### src/rtl/mem_port_arbiter_pkg.sv
`default_nettype none
// ============================================================================
// Module : mem_port_arbiter_pkg
// Brief  : Shared types, widths and the round-robin pick function for the
//          I-cache / D-cache backing-memory port arbiter.
// Rev    : 1.0  initial release
// ============================================================================
package mem_port_arbiter_pkg;

    localparam int ARB_ADDR_W = 32;
    localparam int ARB_LINE_W = 256;

    // Arbiter FSM encoding: plain constants so older tools can consume them.
    typedef logic [1:0] arb_state_t;
    localparam arb_state_t ARB_IDLE = 2'd0;
    localparam arb_state_t ARB_BUSY = 2'd1;
    localparam arb_state_t ARB_DONE = 2'd2;

    typedef enum logic {
        SRC_I = 1'b0,
        SRC_D = 1'b1
    } arb_src_t;

    // One captured memory transaction.
    typedef struct packed {
        logic [ARB_ADDR_W-1:0] addr;
        logic                  read;
        logic                  write;
        logic [ARB_LINE_W-1:0] wdata;
    } arb_req_t;

    // Single requester wins outright; a tie goes to whoever was not served last.
    function automatic arb_src_t arb_pick(input logic i_req, input logic d_req,
                                          input arb_src_t last);
        arb_src_t pick;
        if (i_req && d_req) begin
            pick = (last == SRC_I) ? SRC_D : SRC_I;
        end else if (d_req) begin
            pick = SRC_D;
        end else begin
            pick = SRC_I;
        end
        return pick;
    endfunction

endpackage
`default_nettype wire

### src/rtl/mem_port_arbiter_if.sv
`default_nettype none
// ============================================================================
// Module : mem_port_arbiter_if
// Brief  : Line-granular DFP handshake bundle (addr/read/write/wdata forward,
//          rdata/resp back). Used for both cache sides and the memory side.
//          master : issues requests (cache, or arbiter toward memory)
//          slave  : serves requests (arbiter toward caches, or memory)
// Rev    : 1.0  initial release
// ============================================================================
interface mem_port_arbiter_if #(
    parameter int ADDR_W = 32,
    parameter int LINE_W = 256
);
    logic [ADDR_W-1:0] addr;
    logic              read;
    logic              write;
    logic [LINE_W-1:0] wdata;
    logic [LINE_W-1:0] rdata;
    logic              resp;

    modport master (
        output addr, read, write, wdata,
        input  rdata, resp
    );

    modport slave (
        input  addr, read, write, wdata,
        output rdata, resp
    );
endinterface
`default_nettype wire

### src/rtl/mem_port_arbiter.sv
`default_nettype none
// ============================================================================
// Module : mem_port_arbiter
// Brief  : Shares one backing-memory DFP port between the I-cache and the
//          D-cache. One whole transaction is granted at a time, ties are
//          round-robin, the request is registered, and the single memory
//          completion pulse is routed to the granted cache.
// Ports  : clk    - clock, all state on posedge
//          rst    - asynchronous active-high reset
//          i_dfp  - I-cache side (slave); read-only requester
//          d_dfp  - D-cache side (slave); fill and writeback requester
//          dfp    - memory side (master)
// Rev    : 1.0  initial release
// ============================================================================
module mem_port_arbiter
    import mem_port_arbiter_pkg::*;
#(
    parameter int ADDR_W = ARB_ADDR_W,
    parameter int LINE_W = ARB_LINE_W
) (
    input  wire logic           clk,
    input  wire logic           rst,
    mem_port_arbiter_if.slave   i_dfp,
    mem_port_arbiter_if.slave   d_dfp,
    mem_port_arbiter_if.master  dfp
);

    arb_state_t state_q, state_d;
    arb_src_t   last_grant_q, last_grant_d;
    arb_req_t   held_q, held_d;

    logic w_i_req;
    logic w_d_req;
    logic w_busy;
    logic w_resp_ok;
    logic w_unused_i_write;

    assign w_i_req = i_dfp.read;
    assign w_d_req = d_dfp.read | d_dfp.write;

    // The I-cache never writes; its write-side signals are deliberately ignored.
    assign w_unused_i_write = i_dfp.write ^ (^i_dfp.wdata);

    always_comb begin
        state_d      = state_q;
        last_grant_d = last_grant_q;
        held_d       = held_q;
        case (state_q)
            ARB_IDLE: begin
                if (w_i_req || w_d_req) begin
                    last_grant_d = arb_pick(w_i_req, w_d_req, last_grant_q);
                    if (last_grant_d == SRC_I) begin
                        held_d.addr  = ARB_ADDR_W'(i_dfp.addr);
                        held_d.read  = 1'b1;
                        held_d.write = 1'b0;
                        held_d.wdata = '0;
                    end else begin
                        // Write wins if the D-cache ever raises both strobes.
                        held_d.addr  = ARB_ADDR_W'(d_dfp.addr);
                        held_d.read  = d_dfp.read & ~d_dfp.write;
                        held_d.write = d_dfp.write;
                        held_d.wdata = ARB_LINE_W'(d_dfp.wdata);
                    end
                    state_d = ARB_BUSY;
                end
            end
            ARB_BUSY: begin
                if (dfp.resp) begin
                    state_d = ARB_DONE;
                end
            end
            ARB_DONE: begin
                // Bubble: the cache is still dropping the request it just had served.
                state_d = ARB_IDLE;
            end
            default: begin
                state_d = ARB_IDLE;
            end
        endcase
    end

    always_ff @(posedge clk or posedge rst) begin
        if (rst) begin
            state_q      <= ARB_IDLE;
            last_grant_q <= SRC_D;
            held_q       <= '0;
        end else begin
            state_q      <= state_d;
            last_grant_q <= last_grant_d;
            held_q       <= held_d;
        end
    end

    assign w_busy    = (state_q == ARB_BUSY);
    assign w_resp_ok = w_busy & dfp.resp;

    // Memory side comes only from the held copy, so requester churn is invisible.
    assign dfp.addr  = ADDR_W'(held_q.addr);
    assign dfp.wdata = LINE_W'(held_q.wdata);
    assign dfp.read  = w_busy & held_q.read;
    assign dfp.write = w_busy & held_q.write;

    assign i_dfp.resp  = w_resp_ok & (last_grant_q == SRC_I);
    assign d_dfp.resp  = w_resp_ok & (last_grant_q == SRC_D);
    assign i_dfp.rdata = i_dfp.resp ? dfp.rdata : '0;
    assign d_dfp.rdata = d_dfp.resp ? dfp.rdata : '0;

    a_resp_only_when_busy : assert property (@(posedge clk) disable iff (rst)
        !(dfp.resp && !w_busy));

    a_single_strobe : assert property (@(posedge clk) disable iff (rst)
        !(dfp.read && dfp.write));

endmodule
`default_nettype wire

### src/flat_wrapper.sv
// flat-port wrapper written by rule: the top's interface ports become plain ports
module mem_port_arbiter_flat import mem_port_arbiter_pkg::*;
#(
    parameter int ADDR_W = ARB_ADDR_W,
    parameter int LINE_W = ARB_LINE_W
)
  (clk, rst, i_dfp_addr, i_dfp_read, i_dfp_write, i_dfp_wdata, i_dfp_rdata, i_dfp_resp, d_dfp_addr, d_dfp_read, d_dfp_write, d_dfp_wdata, d_dfp_rdata, d_dfp_resp, dfp_addr, dfp_read, dfp_write, dfp_wdata, dfp_rdata, dfp_resp);
  mem_port_arbiter_if #(.ADDR_W(ADDR_W), .LINE_W(LINE_W)) i_dfp_i ();
  mem_port_arbiter_if #(.ADDR_W(ADDR_W), .LINE_W(LINE_W)) d_dfp_i ();
  mem_port_arbiter_if #(.ADDR_W(ADDR_W), .LINE_W(LINE_W)) dfp_i ();
  input  wire logic clk;
  input  wire logic rst;
  input wire logic [$bits(i_dfp_i.addr)-1:0] i_dfp_addr;
  input wire logic [$bits(i_dfp_i.read)-1:0] i_dfp_read;
  input wire logic [$bits(i_dfp_i.write)-1:0] i_dfp_write;
  input wire logic [$bits(i_dfp_i.wdata)-1:0] i_dfp_wdata;
  output wire logic [$bits(i_dfp_i.rdata)-1:0] i_dfp_rdata;
  output wire logic [$bits(i_dfp_i.resp)-1:0] i_dfp_resp;
  input wire logic [$bits(d_dfp_i.addr)-1:0] d_dfp_addr;
  input wire logic [$bits(d_dfp_i.read)-1:0] d_dfp_read;
  input wire logic [$bits(d_dfp_i.write)-1:0] d_dfp_write;
  input wire logic [$bits(d_dfp_i.wdata)-1:0] d_dfp_wdata;
  output wire logic [$bits(d_dfp_i.rdata)-1:0] d_dfp_rdata;
  output wire logic [$bits(d_dfp_i.resp)-1:0] d_dfp_resp;
  output wire logic [$bits(dfp_i.addr)-1:0] dfp_addr;
  output wire logic [$bits(dfp_i.read)-1:0] dfp_read;
  output wire logic [$bits(dfp_i.write)-1:0] dfp_write;
  output wire logic [$bits(dfp_i.wdata)-1:0] dfp_wdata;
  input wire logic [$bits(dfp_i.rdata)-1:0] dfp_rdata;
  input wire logic [$bits(dfp_i.resp)-1:0] dfp_resp;
  assign i_dfp_i.addr = i_dfp_addr;
  assign i_dfp_i.read = i_dfp_read;
  assign i_dfp_i.write = i_dfp_write;
  assign i_dfp_i.wdata = i_dfp_wdata;
  assign i_dfp_rdata = i_dfp_i.rdata;
  assign i_dfp_resp = i_dfp_i.resp;
  assign d_dfp_i.addr = d_dfp_addr;
  assign d_dfp_i.read = d_dfp_read;
  assign d_dfp_i.write = d_dfp_write;
  assign d_dfp_i.wdata = d_dfp_wdata;
  assign d_dfp_rdata = d_dfp_i.rdata;
  assign d_dfp_resp = d_dfp_i.resp;
  assign dfp_addr = dfp_i.addr;
  assign dfp_read = dfp_i.read;
  assign dfp_write = dfp_i.write;
  assign dfp_wdata = dfp_i.wdata;
  assign dfp_i.rdata = dfp_rdata;
  assign dfp_i.resp = dfp_resp;
  mem_port_arbiter #(.ADDR_W(ADDR_W), .LINE_W(LINE_W)) u_core (.clk(clk), .rst(rst), .i_dfp(i_dfp_i), .d_dfp(d_dfp_i), .dfp(dfp_i));
endmodule
### config.mk
export PLATFORM = ihp-sg13g2
export DESIGN_NAME = mem_port_arbiter_flat
export DESIGN_NICKNAME = d
export VERILOG_FILES = /design/src/rtl/mem_port_arbiter_pkg.sv /design/src/rtl/mem_port_arbiter_if.sv /design/src/rtl/mem_port_arbiter.sv /design/src/flat_wrapper.sv
export SDC_FILE = /design/constraint.sdc
export NUM_CORES = 1
export LEC_CHECK = 0
export ABC_AREA = 0
export BUFFER_PORTS_ARGS = -buffer_cell sg13g2_buf_2
export CORE_AREA = 17 17 544 547
export CTS_CLUSTER_DIAMETER = 200
export DETAILED_ROUTE_END_ITERATION = 10
export DIE_AREA = 0 0 561 564
export SYNTH_ARGS = -nofsm -noshare
export SYNTH_HDL_FRONTEND = slang
export SYNTH_SLANG_ARGS = --single-unit
export TNS_END_PERCENT = 100
### constraint.sdc
create_clock -name clk -period 7.2 [get_ports clk]
set_clock_uncertainty 0.15 [all_clocks]
set_input_delay 1.44 -clock clk [delete_from_list [all_inputs] [get_ports clk]]
set_output_delay 1.44 -clock clk [all_outputs]
set_load 0.005 [all_outputs]
==> impl_metrics.tcl, run 1 <==
set metrics [dict create \
    syn_inst 1814 \
    path_max_fanout 8 \
    powerDensity_nw_per_um2 189 \
    yosysSeqAreaShare_pct 47.7 \
    critPathCapture "i_dfp_rdata[222]" \
    hp-start "u_core.dfp.wdata[17]" \
    slew_headroom_pct 49.3 \
    drv_fanout 0 \
    cts_tree "built" \
    synthDistinctLibCells 19 \
    synth_area_um2 30100 \
    worstMarginPinSlew_ns 1.27 \
    dp_hpwl_mm 211 \
    power_frac_seq_pct 44.2 \
    fin_nets 3903 \
    setup_ws_ns 2.45 \
    reg2reg_slack_ns 4.60 \
    placed_area_um2 38800 \
    grt_max_degree 9 \
    grt_pass1_wl_mm 268 \
    syn_avg_cell_area_um2 16.6 \
    clk_path_buf_depth 3 \
    cts_sinks 293 \
    fin_crit_sh_pct 66.0 \
    io_pins 1643 \
    p_sw_share_pct 31.3 \
    path_class "input pin to output port" \
    stdcell_area_um2 41100 \
    ys_seq_elements 293 \
    period_needed_ns 4.75 \
    cts_buffers 47 \
    arrival_ns 3.16 \
    post-place-ws_ns 2.44 \
    grt_use_total_pct 8.75 \
    synth_top_area_share_pct 47.7 \
    r2r-end "u_core.dfp.wdata[204]" \
    finalNonFillerCells 3080 \
    wire_per_inst_um 73.3 \
    start_kind "input pin" \
    numPortBuffers 1385 \
    rows 139 \
    irDropWorstVdd_mv 2.37 \
    postCtsSetupRepairBufs 0 \
    yosys.area.top_type "dfrbpq_1" \
    power_frac_comb_pct 35.7 \
    clkPwrFrac_pct 20.0 \
    place_congestion 0.829 \
    p_switching_uw 2430 \
    drtPass1Iterations 4 \
    r2r_start "u_core.last_grant_q" \
    synthFlopType "dfrbpq_1" \
    maxCapViolations 0 \
    cp.required_ns 5.61 \
    synthesis.nets 2653 \
    grt_pass1_vias 18300 \
    min_path_type "flip-flop to flip-flop" \
    final_max_slew_viol_count 0 \
    drive_gt1_share_pct 47.1 \
    overflow 0 \
    max_freq_ghz 0.210 \
    die_w_um 561 \
    nWellTaps 0 \
    cp-end-kind "output port" \
    drt-initial-drc-count 1448 \
    num_vias 18500 \
    synthTopCellsByArea "dfrbpq_1 (48%), and2_1 (15%), a22oi_1 (9.3%)" \
    die_y_um 564 \
    vias_per_cell 6.01 \
    cts-root-buf "buf_16" \
    clk_latency_ns 0.28 \
    place_inst 3015 \
    ant_nets 0 \
    crit_start "dfp_resp" \
    status "finished clean" \
    total_power_uw 7770 \
    synth_warnings 1 \
    htreeDepth 3 \
    die_area_um2 316000 \
    static-leakage-power_uw 14.9 \
    cts_hold_buf 0 \
    hold_viol 0 \
    setup_viol 0 \
    finalSetupTns_ns 0 \
    core_um2 277000 \
    grt_antenna_before_repair 65 \
    cts.repair.resized 0 \
    finalWirelength_mm 226 \
    start_util_pct 10.9 \
    syn_to_final_growth_pct 36.6 \
    intPower_uw 5320 \
    drc 0 \
    ff2ff_path_depth 8 \
    rsz0062_at_grt "no" \
    path_clk_slew_ns 0.02 \
]
## cell type report
cell class              count  area [µm²]
repair buffers           1612       14200
multi-input cells         849        8770
clock buffers              51        2290
clock inverters             2        12.7
flip-flops and latches    293       14400
inverters                 261        1420
diodes                     12        65.3
fillers                 20400      236000
## worst min path at each step
stage                            endpoint  depth (start not counted)  slack, ns
finish               u_core.dfp.wdata[17]                          2       0.15
floorplan              u_core.held_q[257]                          2       0.12
detailed placement  u_core.dfp.wdata[164]                          2       0.14
global route        u_core.dfp.wdata[195]                          2       0.16
CTS                 u_core.dfp.wdata[164]                          2       0.15
global placement    u_core.dfp.wdata[236]                          2       0.14
## layout by cell type (no fill, tap or decap), types with 2 or more instances in the layout
cell type | synthesis | final
and2_2 | 3 | 3
buf_2 | 22 | 1386
a22oi_1 | 258 | 258
nor3_1 | 2 | 2
nor2_1 | 2 | 2
dfrbpq_1 | 293 | 293
mux2_1 | 64 | 64
nor2b_2 | 2 | 2
and2_1 | 513 | 513
buf_1 | 288 | 226
buf_16 | 48 | 50
antennanp | 0 | 12
inv_1 | 261 | 262
## state kept, by name, indices dropped and copies added, names as in the netlist
name,cells
u_core.dfp.addr,32
u_core.state_q,2
u_core.held_q,2
u_core.last_grant_q,1
u_core.dfp.wdata,256
## metal layers
metal	track usage [%]	part of all wire [%]	vias to the layer above	routed length (µm)
Metal1	-	-	8232	-
Metal2	20.4	50	9263	113000
Metal3	13.4	43	923	96600
Metal4	1.64	6.4	102	14400
Metal5	0.314	0.84	-	1900
## cells in the mapped netlist (3+ instances only)
cell	n
a22oi_1	258
and2_1	513
and2_2	3
buf_1	288
buf_16	48
buf_2	22
buf_4	17
buf_8	36
dfrbpq_1	293
inv_1	261
mux2_1	64
## worst max-delay path: stages
cell,delay [ns]
buf_2,0.06
and2_2,0.10
and2_2,0.27
buf_1,0.26
buf_1,0.21
buf_1,0.20
buf_1,0.15
buf_1,0.15
and2_1,0.13
buf_2,0.15
## stage by stage
step                util [%]  hold WS, ns
finish                  14.9        0.149
global placement        14.0        0.140
CTS                     14.8        0.148
detailed placement      14.0        0.140
global route            14.9        0.162
floorplan                  -        0.117
## cell families (layout without fill, tap and decap cells)
kind of cell | Yosys count | after routing | share of synthesized area (%)
AND/OR/NAND/NOR | 525 | 525 | 15.9
AO/OA/AOI/OAI | 260 | 260 | 9.36
flip-flops | 293 | 293 | 47.7
multiplexers | 64 | 64 | 3.86
other | 0 | 12 | 0
buffers and inverters | 672 | 1926 | 23.2
## power groups by stage
| stage | sequential, µW | combinational [µW] | clock [µW] |
|---|---|---|---|
| final | 3440 | 2780 | 1560 |
| after global routing | 3490 | 3080 | 1610 |
| after CTS | 3440 | 2850 | 1550 |
| after detailed placement | 3450 | 2840 | 0 |
| after global placement | 3430 | 2840 | 0 |
| after floorplan | 3360 | 1710 | 0 |
(Power assumes the default switching activity.)
==> run 2: changes to the inputs <==
==> constraint.sdc (replaced) <==
create_clock -name clk -period 4.85 [get_ports clk]
set_clock_uncertainty 0.15 [all_clocks]
set_input_delay 0.97 -clock clk [delete_from_list [all_inputs] [get_ports clk]]
set_output_delay 0.97 -clock clk [all_outputs]
set_load 0.005 [all_outputs]
==> run 2 against run 1 <==
Effect of this change: the flow now finishes with violations (fanout limit); combinational power up 49%; critical path depth down 1; clock power up 49%; routed wire length down 0.42%; sequential share of layout area down 0.091 points; via count up 1.2%; critical endpoint is now i_dfp_rdata[10]; largest cell class unchanged; largest power group unchanged.
==> impl_metrics.tcl, run 2 (synthesis results as in run 1) <==
set metrics [dict create \
    status "complete, but fails checks" \
    failed_checks "fanout limit" \
    max_freq_ghz 0.283 \
    slew_headroom_pct 60.8 \
    die_w_um 561 \
    powerDensity_nw_per_um2 281 \
    grtUsagemetal4_pct 1.71 \
    grt_use_metal2_pct 19.9 \
    path_max_fanout 8 \
    grt_pass1_wl_mm 268 \
    rows 139 \
    setup_viol 0 \
    fin_crit_sh_pct 72.9 \
    start_kind "input pin" \
    cp.required_ns 3.73 \
    core_um2 277000 \
    layout_common_cells "buf_2 (1393), and2_1 (513), dfrbpq_1 (293)" \
    static-leakage-power_uw 14.9 \
    overflow 0 \
    grt_use_total_pct 8.70 \
    fillers 20400 \
    cts-root-buf "buf_16" \
    globalRoute.busiestLayer "Metal2" \
    drc 0 \
    postCtsSetupRepairBufs 0 \
    drive_gt1_share_pct 47.4 \
    whs_ns 0.147 \
    path_class "input pin to output port" \
    htreeDepth 3 \
    maxCapViolations 0 \
    die_y_um 564 \
    rsz0062_at_grt "no" \
    io_pins 1643 \
    arrival_ns 2.42 \
    grt_pass1_vias 18600 \
    cts_buffers 47 \
    final_common_cell "buf_2" \
    place_congestion 0.858 \
    fin_nets 3908 \
    start_util_pct 10.9 \
    min_path_type "flip-flop to flip-flop" \
    finalWirelength_mm 225 \
    cts_tree "built" \
    irDropWorstVdd_mv 5.83 \
    cts_sinks 293 \
    dp_hpwl_mm 210 \
    hold_viol 0 \
    path_clk_slew_ns 0.02 \
    grtUsagemetal3_pct 13.5 \
    ant_nets 0 \
    syn_to_final_growth_pct 37.0 \
    grt_antenna_before_repair 47 \
    worstMarginPinSlew_ns 0.982 \
    drv_fanout 1 \
    clk_path_buf_depth 3 \
    grt_max_degree 9 \
    vias_per_cell 6.08 \
    die_area_um2 316000 \
    numPortBuffers 1385 \
    largest_register_ffs 256 \
    cts_hold_buf 0 \
    period_needed_ns 3.54 \
    clk_latency_ns 0.29 \
    cp-end-kind "output port" \
    cts.repair.resized 0 \
    nWellTaps 0 \
    finalSetupTns_ns 0 \
    final_max_slew_viol_count 0 \
    wire_per_inst_um 72.9 \
    drtPass1Iterations 5 \
    num_vias 18700 \
    drt-initial-drc-count 1490 \
]
-- run 2: cell count changes in the layout (fill, tap and decap cells not counted), sizes merged --
| cell | previous run | this run |
|---|---|---|
| antennanp | 12 | 11 |
| buf | 1663 | 1668 |
-- run 2: layout make-up --
type / instances / area [µm²] / area share (%)
diodes: 11 / 59.9 / 0.145
inverters: 261 / 1420 / 3.45
repair buffers: 1617 / 14300 / 34.7
clock inverters: 2 / 10.9 / 0.0264
multi-input cells: 849 / 8770 / 21.3
flip-flops and latches: 293 / 14400 / 34.8
clock buffers: 51 / 2290 / 5.56
-- run 2: worst paths after layout --
path                                       from                    end  slack (ns)  cells after the start
max reg2reg                 u_core.last_grant_q  u_core.dfp.wdata[139]        2.59                      8
min                        u_core.dfp.wdata[20]   u_core.dfp.wdata[20]        0.15                      2
min in group asynchronous                   rst   u_core.dfp.wdata[61]        0.95                      2
max                                    dfp_resp        i_dfp_rdata[10]        1.31                      9
min reg2reg                u_core.dfp.wdata[20]   u_core.dfp.wdata[20]        0.15                      2
max in group asynchronous                   rst    u_core.dfp.wdata[9]        2.50                      6
-- run 2: metal layers --
| layer | up-vias | wire [µm] |
|---|---|---|
| Metal1 | 8250 | - |
| Metal2 | 9336 | 110000 |
| Metal3 | 990 | 96200 |
| Metal4 | 165 | 15500 |
| Metal5 | - | 3520 |
-- run 2: through the flow --
step | area [µm²] | setup slack (ns) | utilization (%) | total power [µW] | instances
after floorplan | 30100 | 1.02 | - | 7500 | 1814
after CTS | 41200 | 1.24 | 14.9 | 11600 | 3073
after global placement | 38900 | 1.26 | 14.0 | 9270 | 3020
after detailed placement | 38900 | 1.24 | 14.0 | 9320 | 3020
final | 41200 | 1.31 | 14.9 | 11600 | 3084
after global routing | 41200 | 1.11 | 14.9 | 12100 | 3077
-- run 2: worst max-delay path, cell delays in order --
cell and delay [ns]:
buf_2 0.06, and2_2 0.10, and2_2 0.27, buf_4 0.20
buf_1 0.20, buf_1 0.17, buf_1 0.18, and2_1 0.13
buf_2 0.13
-- run 2: report_power, final --
group	internal, µW	switching, µW
Sequential	4710	394
Combinational	1700	2450
Clock	1510	790
==> run 3: changes to the inputs <==
--- a/config.mk
+++ b/config.mk
@@ -7,10 +7,10 @@
 export LEC_CHECK = 0
 export ABC_AREA = 0
 export BUFFER_PORTS_ARGS = -buffer_cell sg13g2_buf_2
-export CORE_AREA = 17 17 544 547
+export CORE_AREA = 17 17 549 552
 export CTS_CLUSTER_DIAMETER = 200
 export DETAILED_ROUTE_END_ITERATION = 10
-export DIE_AREA = 0 0 561 564
+export DIE_AREA = 0 0 566 569
 export SYNTH_ARGS = -nofsm -noshare
 export SYNTH_HDL_FRONTEND = slang
 export SYNTH_SLANG_ARGS = --single-unit
==> constraint.sdc (replaced) <==
create_clock -name clk -period 3 [get_ports clk]
set_clock_uncertainty 0.15 [all_clocks]
set_input_delay 0.6 -clock clk [delete_from_list [all_inputs] [get_ports clk]]
set_output_delay 0.6 -clock clk [all_outputs]
set_load 0.005 [all_outputs]
==> run 3 against run 2 <==
Effect of this change: the flow now finishes without violations; register-to-register slack got worse by 1.3 ns; critical path depth did not move; sequential power rose by 61%; sequential share of layout area fell by 0.40 points; flip-flop and latch count did not move; power rose by 62%; combinational power rose by 64%; first-iteration DRC count rose by 9.1%; count of clock-buffer cells in the layout fell by 1; non-clock buffer count rose by 20; routed wire length rose by 1.2%; critical endpoint is now d_dfp_rdata[179].
==> impl_metrics.tcl, run 3 (synthesis results as in run 1) <==
set metrics [dict create \
    hold_viol 0 \
    crit_slowest_cell "and2_2" \
    core_um2 283000 \
    cp_common_cell "buf_1" \
    rows 141 \
    whs_ns 0.147 \
    dp_hpwl_mm 212 \
    drc 0 \
    cts_hold_buf 0 \
    fin_crit_sh_pct 89.1 \
    max_freq_ghz 0.374 \
    slew_headroom_pct 84.9 \
    period_needed_ns 2.67 \
    irDropWorstVdd_mv 4.26 \
    largest_register_ffs 256 \
    min_path_type "flip-flop to flip-flop" \
    arrival_ns 1.92 \
    crit_start "dfp_resp" \
    numPortBuffers 1385 \
    postCtsSetupRepairBufs 0 \
    finalNonFillerCells 3115 \
    setup_viol 0 \
    utilization_pct 14.7 \
    io_pins 1643 \
    clk_latency_ns 0.28 \
    cp.required_ns 2.25 \
    vias_per_cell 5.99 \
    final_common_cell "buf_2" \
    critPathCapture "d_dfp_rdata[179]" \
    powerDensity_nw_per_um2 450 \
    finalWirelength_mm 228 \
    path_clk_slew_ns 0.03 \
    maxCapViolations 0 \
    htreeDepth 3 \
    start_kind "input pin" \
    cts.repair.resized 0 \
    final_max_slew_viol_count 0 \
    ant_nets 0 \
    num_vias 18700 \
    nWellTaps 0 \
    cts_sinks 293 \
    die_w_um 566 \
    static-leakage-power_uw 15.3 \
    grt_pass1_vias 18700 \
    syn_to_final_growth_pct 38.6 \
    drt-initial-drc-count 1625 \
    cts_tree "built" \
    status "finished clean" \
    cts-root-buf "buf_16" \
    finalSetupTns_ns 0 \
    die_area_um2 322000 \
    cp.buffers_inverters 6 \
    cts_buffers 47 \
    die_y_um 569 \
    r2r-end "u_core.dfp.wdata[218]" \
    path_max_fanout 8 \
    layout_common_cells "buf_2 (1412), and2_1 (513), dfrbpq_1 (293)" \
    grt_pass1_wl_mm 272 \
    cp-end-kind "output port" \
    fin_nets 3928 \
    overflow 0 \
    crit_family "buffers and inverters" \
    worstMarginPinSlew_ns 0.378 \
    clk_path_buf_depth 3 \
    path_cells "buf_2 -> and2_2 -> and2_2 -> buf_8 -> buf_1 -> buf_1 -> buf_1 -> and2_1 -> buf_2" \
    place_inst 3040 \
    drive_gt1_share_pct 48.2 \
    r2r_start "u_core.state_q[1]" \
    place_congestion 0.825 \
    crit_cells 9 \
    slowest_delay_ns 0.24 \
    ff2ff_path_depth 7 \
    drv_fanout 0 \
    rsz0062_at_grt "no" \
    drtPass1Iterations 5 \
    path_class "input pin to output port" \
    grt_antenna_before_repair 64 \
    start_util_pct 10.6 \
    reg2reg_slack_ns 1.27 \
    wire_per_inst_um 73.1 \
    grt_use_total_pct 8.71 \
    grt_max_degree 9 \
]
## run 3: cell types whose count changed in the layout (fill, tap and decap cells not counted)
cell,delta
antennanp,+11
inv_1,-1
buf_2,+19
buf_16,+2
buf_8,+9
inv_4,+1
buf_1,-13
buf_4,+2
inv_2,+1
## run 3: worst reg2reg max path: stages (launching register included)
cell	delay (ns)
dfrbpq_1	0.21
or3_1	0.35
buf_4	0.25
buf_1	0.15
buf_2	0.15
buf_1	0.18
a22oi_1	0.11
inv_1	0.04
## run 3: power by group
group / total, µW / internal (µW) / switching [µW]
Combinational: 6800 / 2850 / 3950
Sequential: 8240 / 7620 / 624
Clock: 3750 / 2430 / 1310
## run 3: routing by layer
layer / track usage, % / routed length (µm) / part of all wire (%) / up-vias
Metal5: 0.427 / 2710 / 1.2 / -
Metal4: 1.41 / 14300 / 6.3 / 113
Metal3: 13.6 / 99500 / 44 / 1013
Metal2: 20.0 / 111000 / 49 / 9240
Metal1: - / - / - / 8298
## run 3: how the worst min path moves through the flow
stage / startpoint / endpoint / slack [ns] / cells past startpoint
after floorplan: u_core.held_q[257] / u_core.held_q[257] / 0.12 / 2
after global placement: u_core.dfp.wdata[226] / u_core.dfp.wdata[226] / 0.14 / 2
after global routing: u_core.dfp.wdata[131] / u_core.dfp.wdata[131] / 0.16 / 2
after CTS: u_core.dfp.wdata[226] / u_core.dfp.wdata[226] / 0.15 / 2
after detailed placement: u_core.dfp.wdata[223] / u_core.dfp.wdata[223] / 0.14 / 2
final: u_core.dfp.wdata[167] / u_core.dfp.wdata[167] / 0.15 / 2
## run 3: final cells by class
cell class	count	area (µm²)
fill	20900	241000
timing repair buffer	1637	14800
sequential	293	14400
multi-input combinational	849	8770
clock buffer	50	2270
inverter	261	1430
antenna	22	120
clock inverter	3	20.0
## run 3: through the flow
stage	total power (µW)	cell area [µm²]	setup slack, ns
after CTS	18900	41600	0.128
final	18800	41700	0.327
after detailed placement	15200	39300	0.168
after floorplan	12100	30100	0.763
after global placement	15100	39300	0.422
after global routing	19700	41700	0.0168
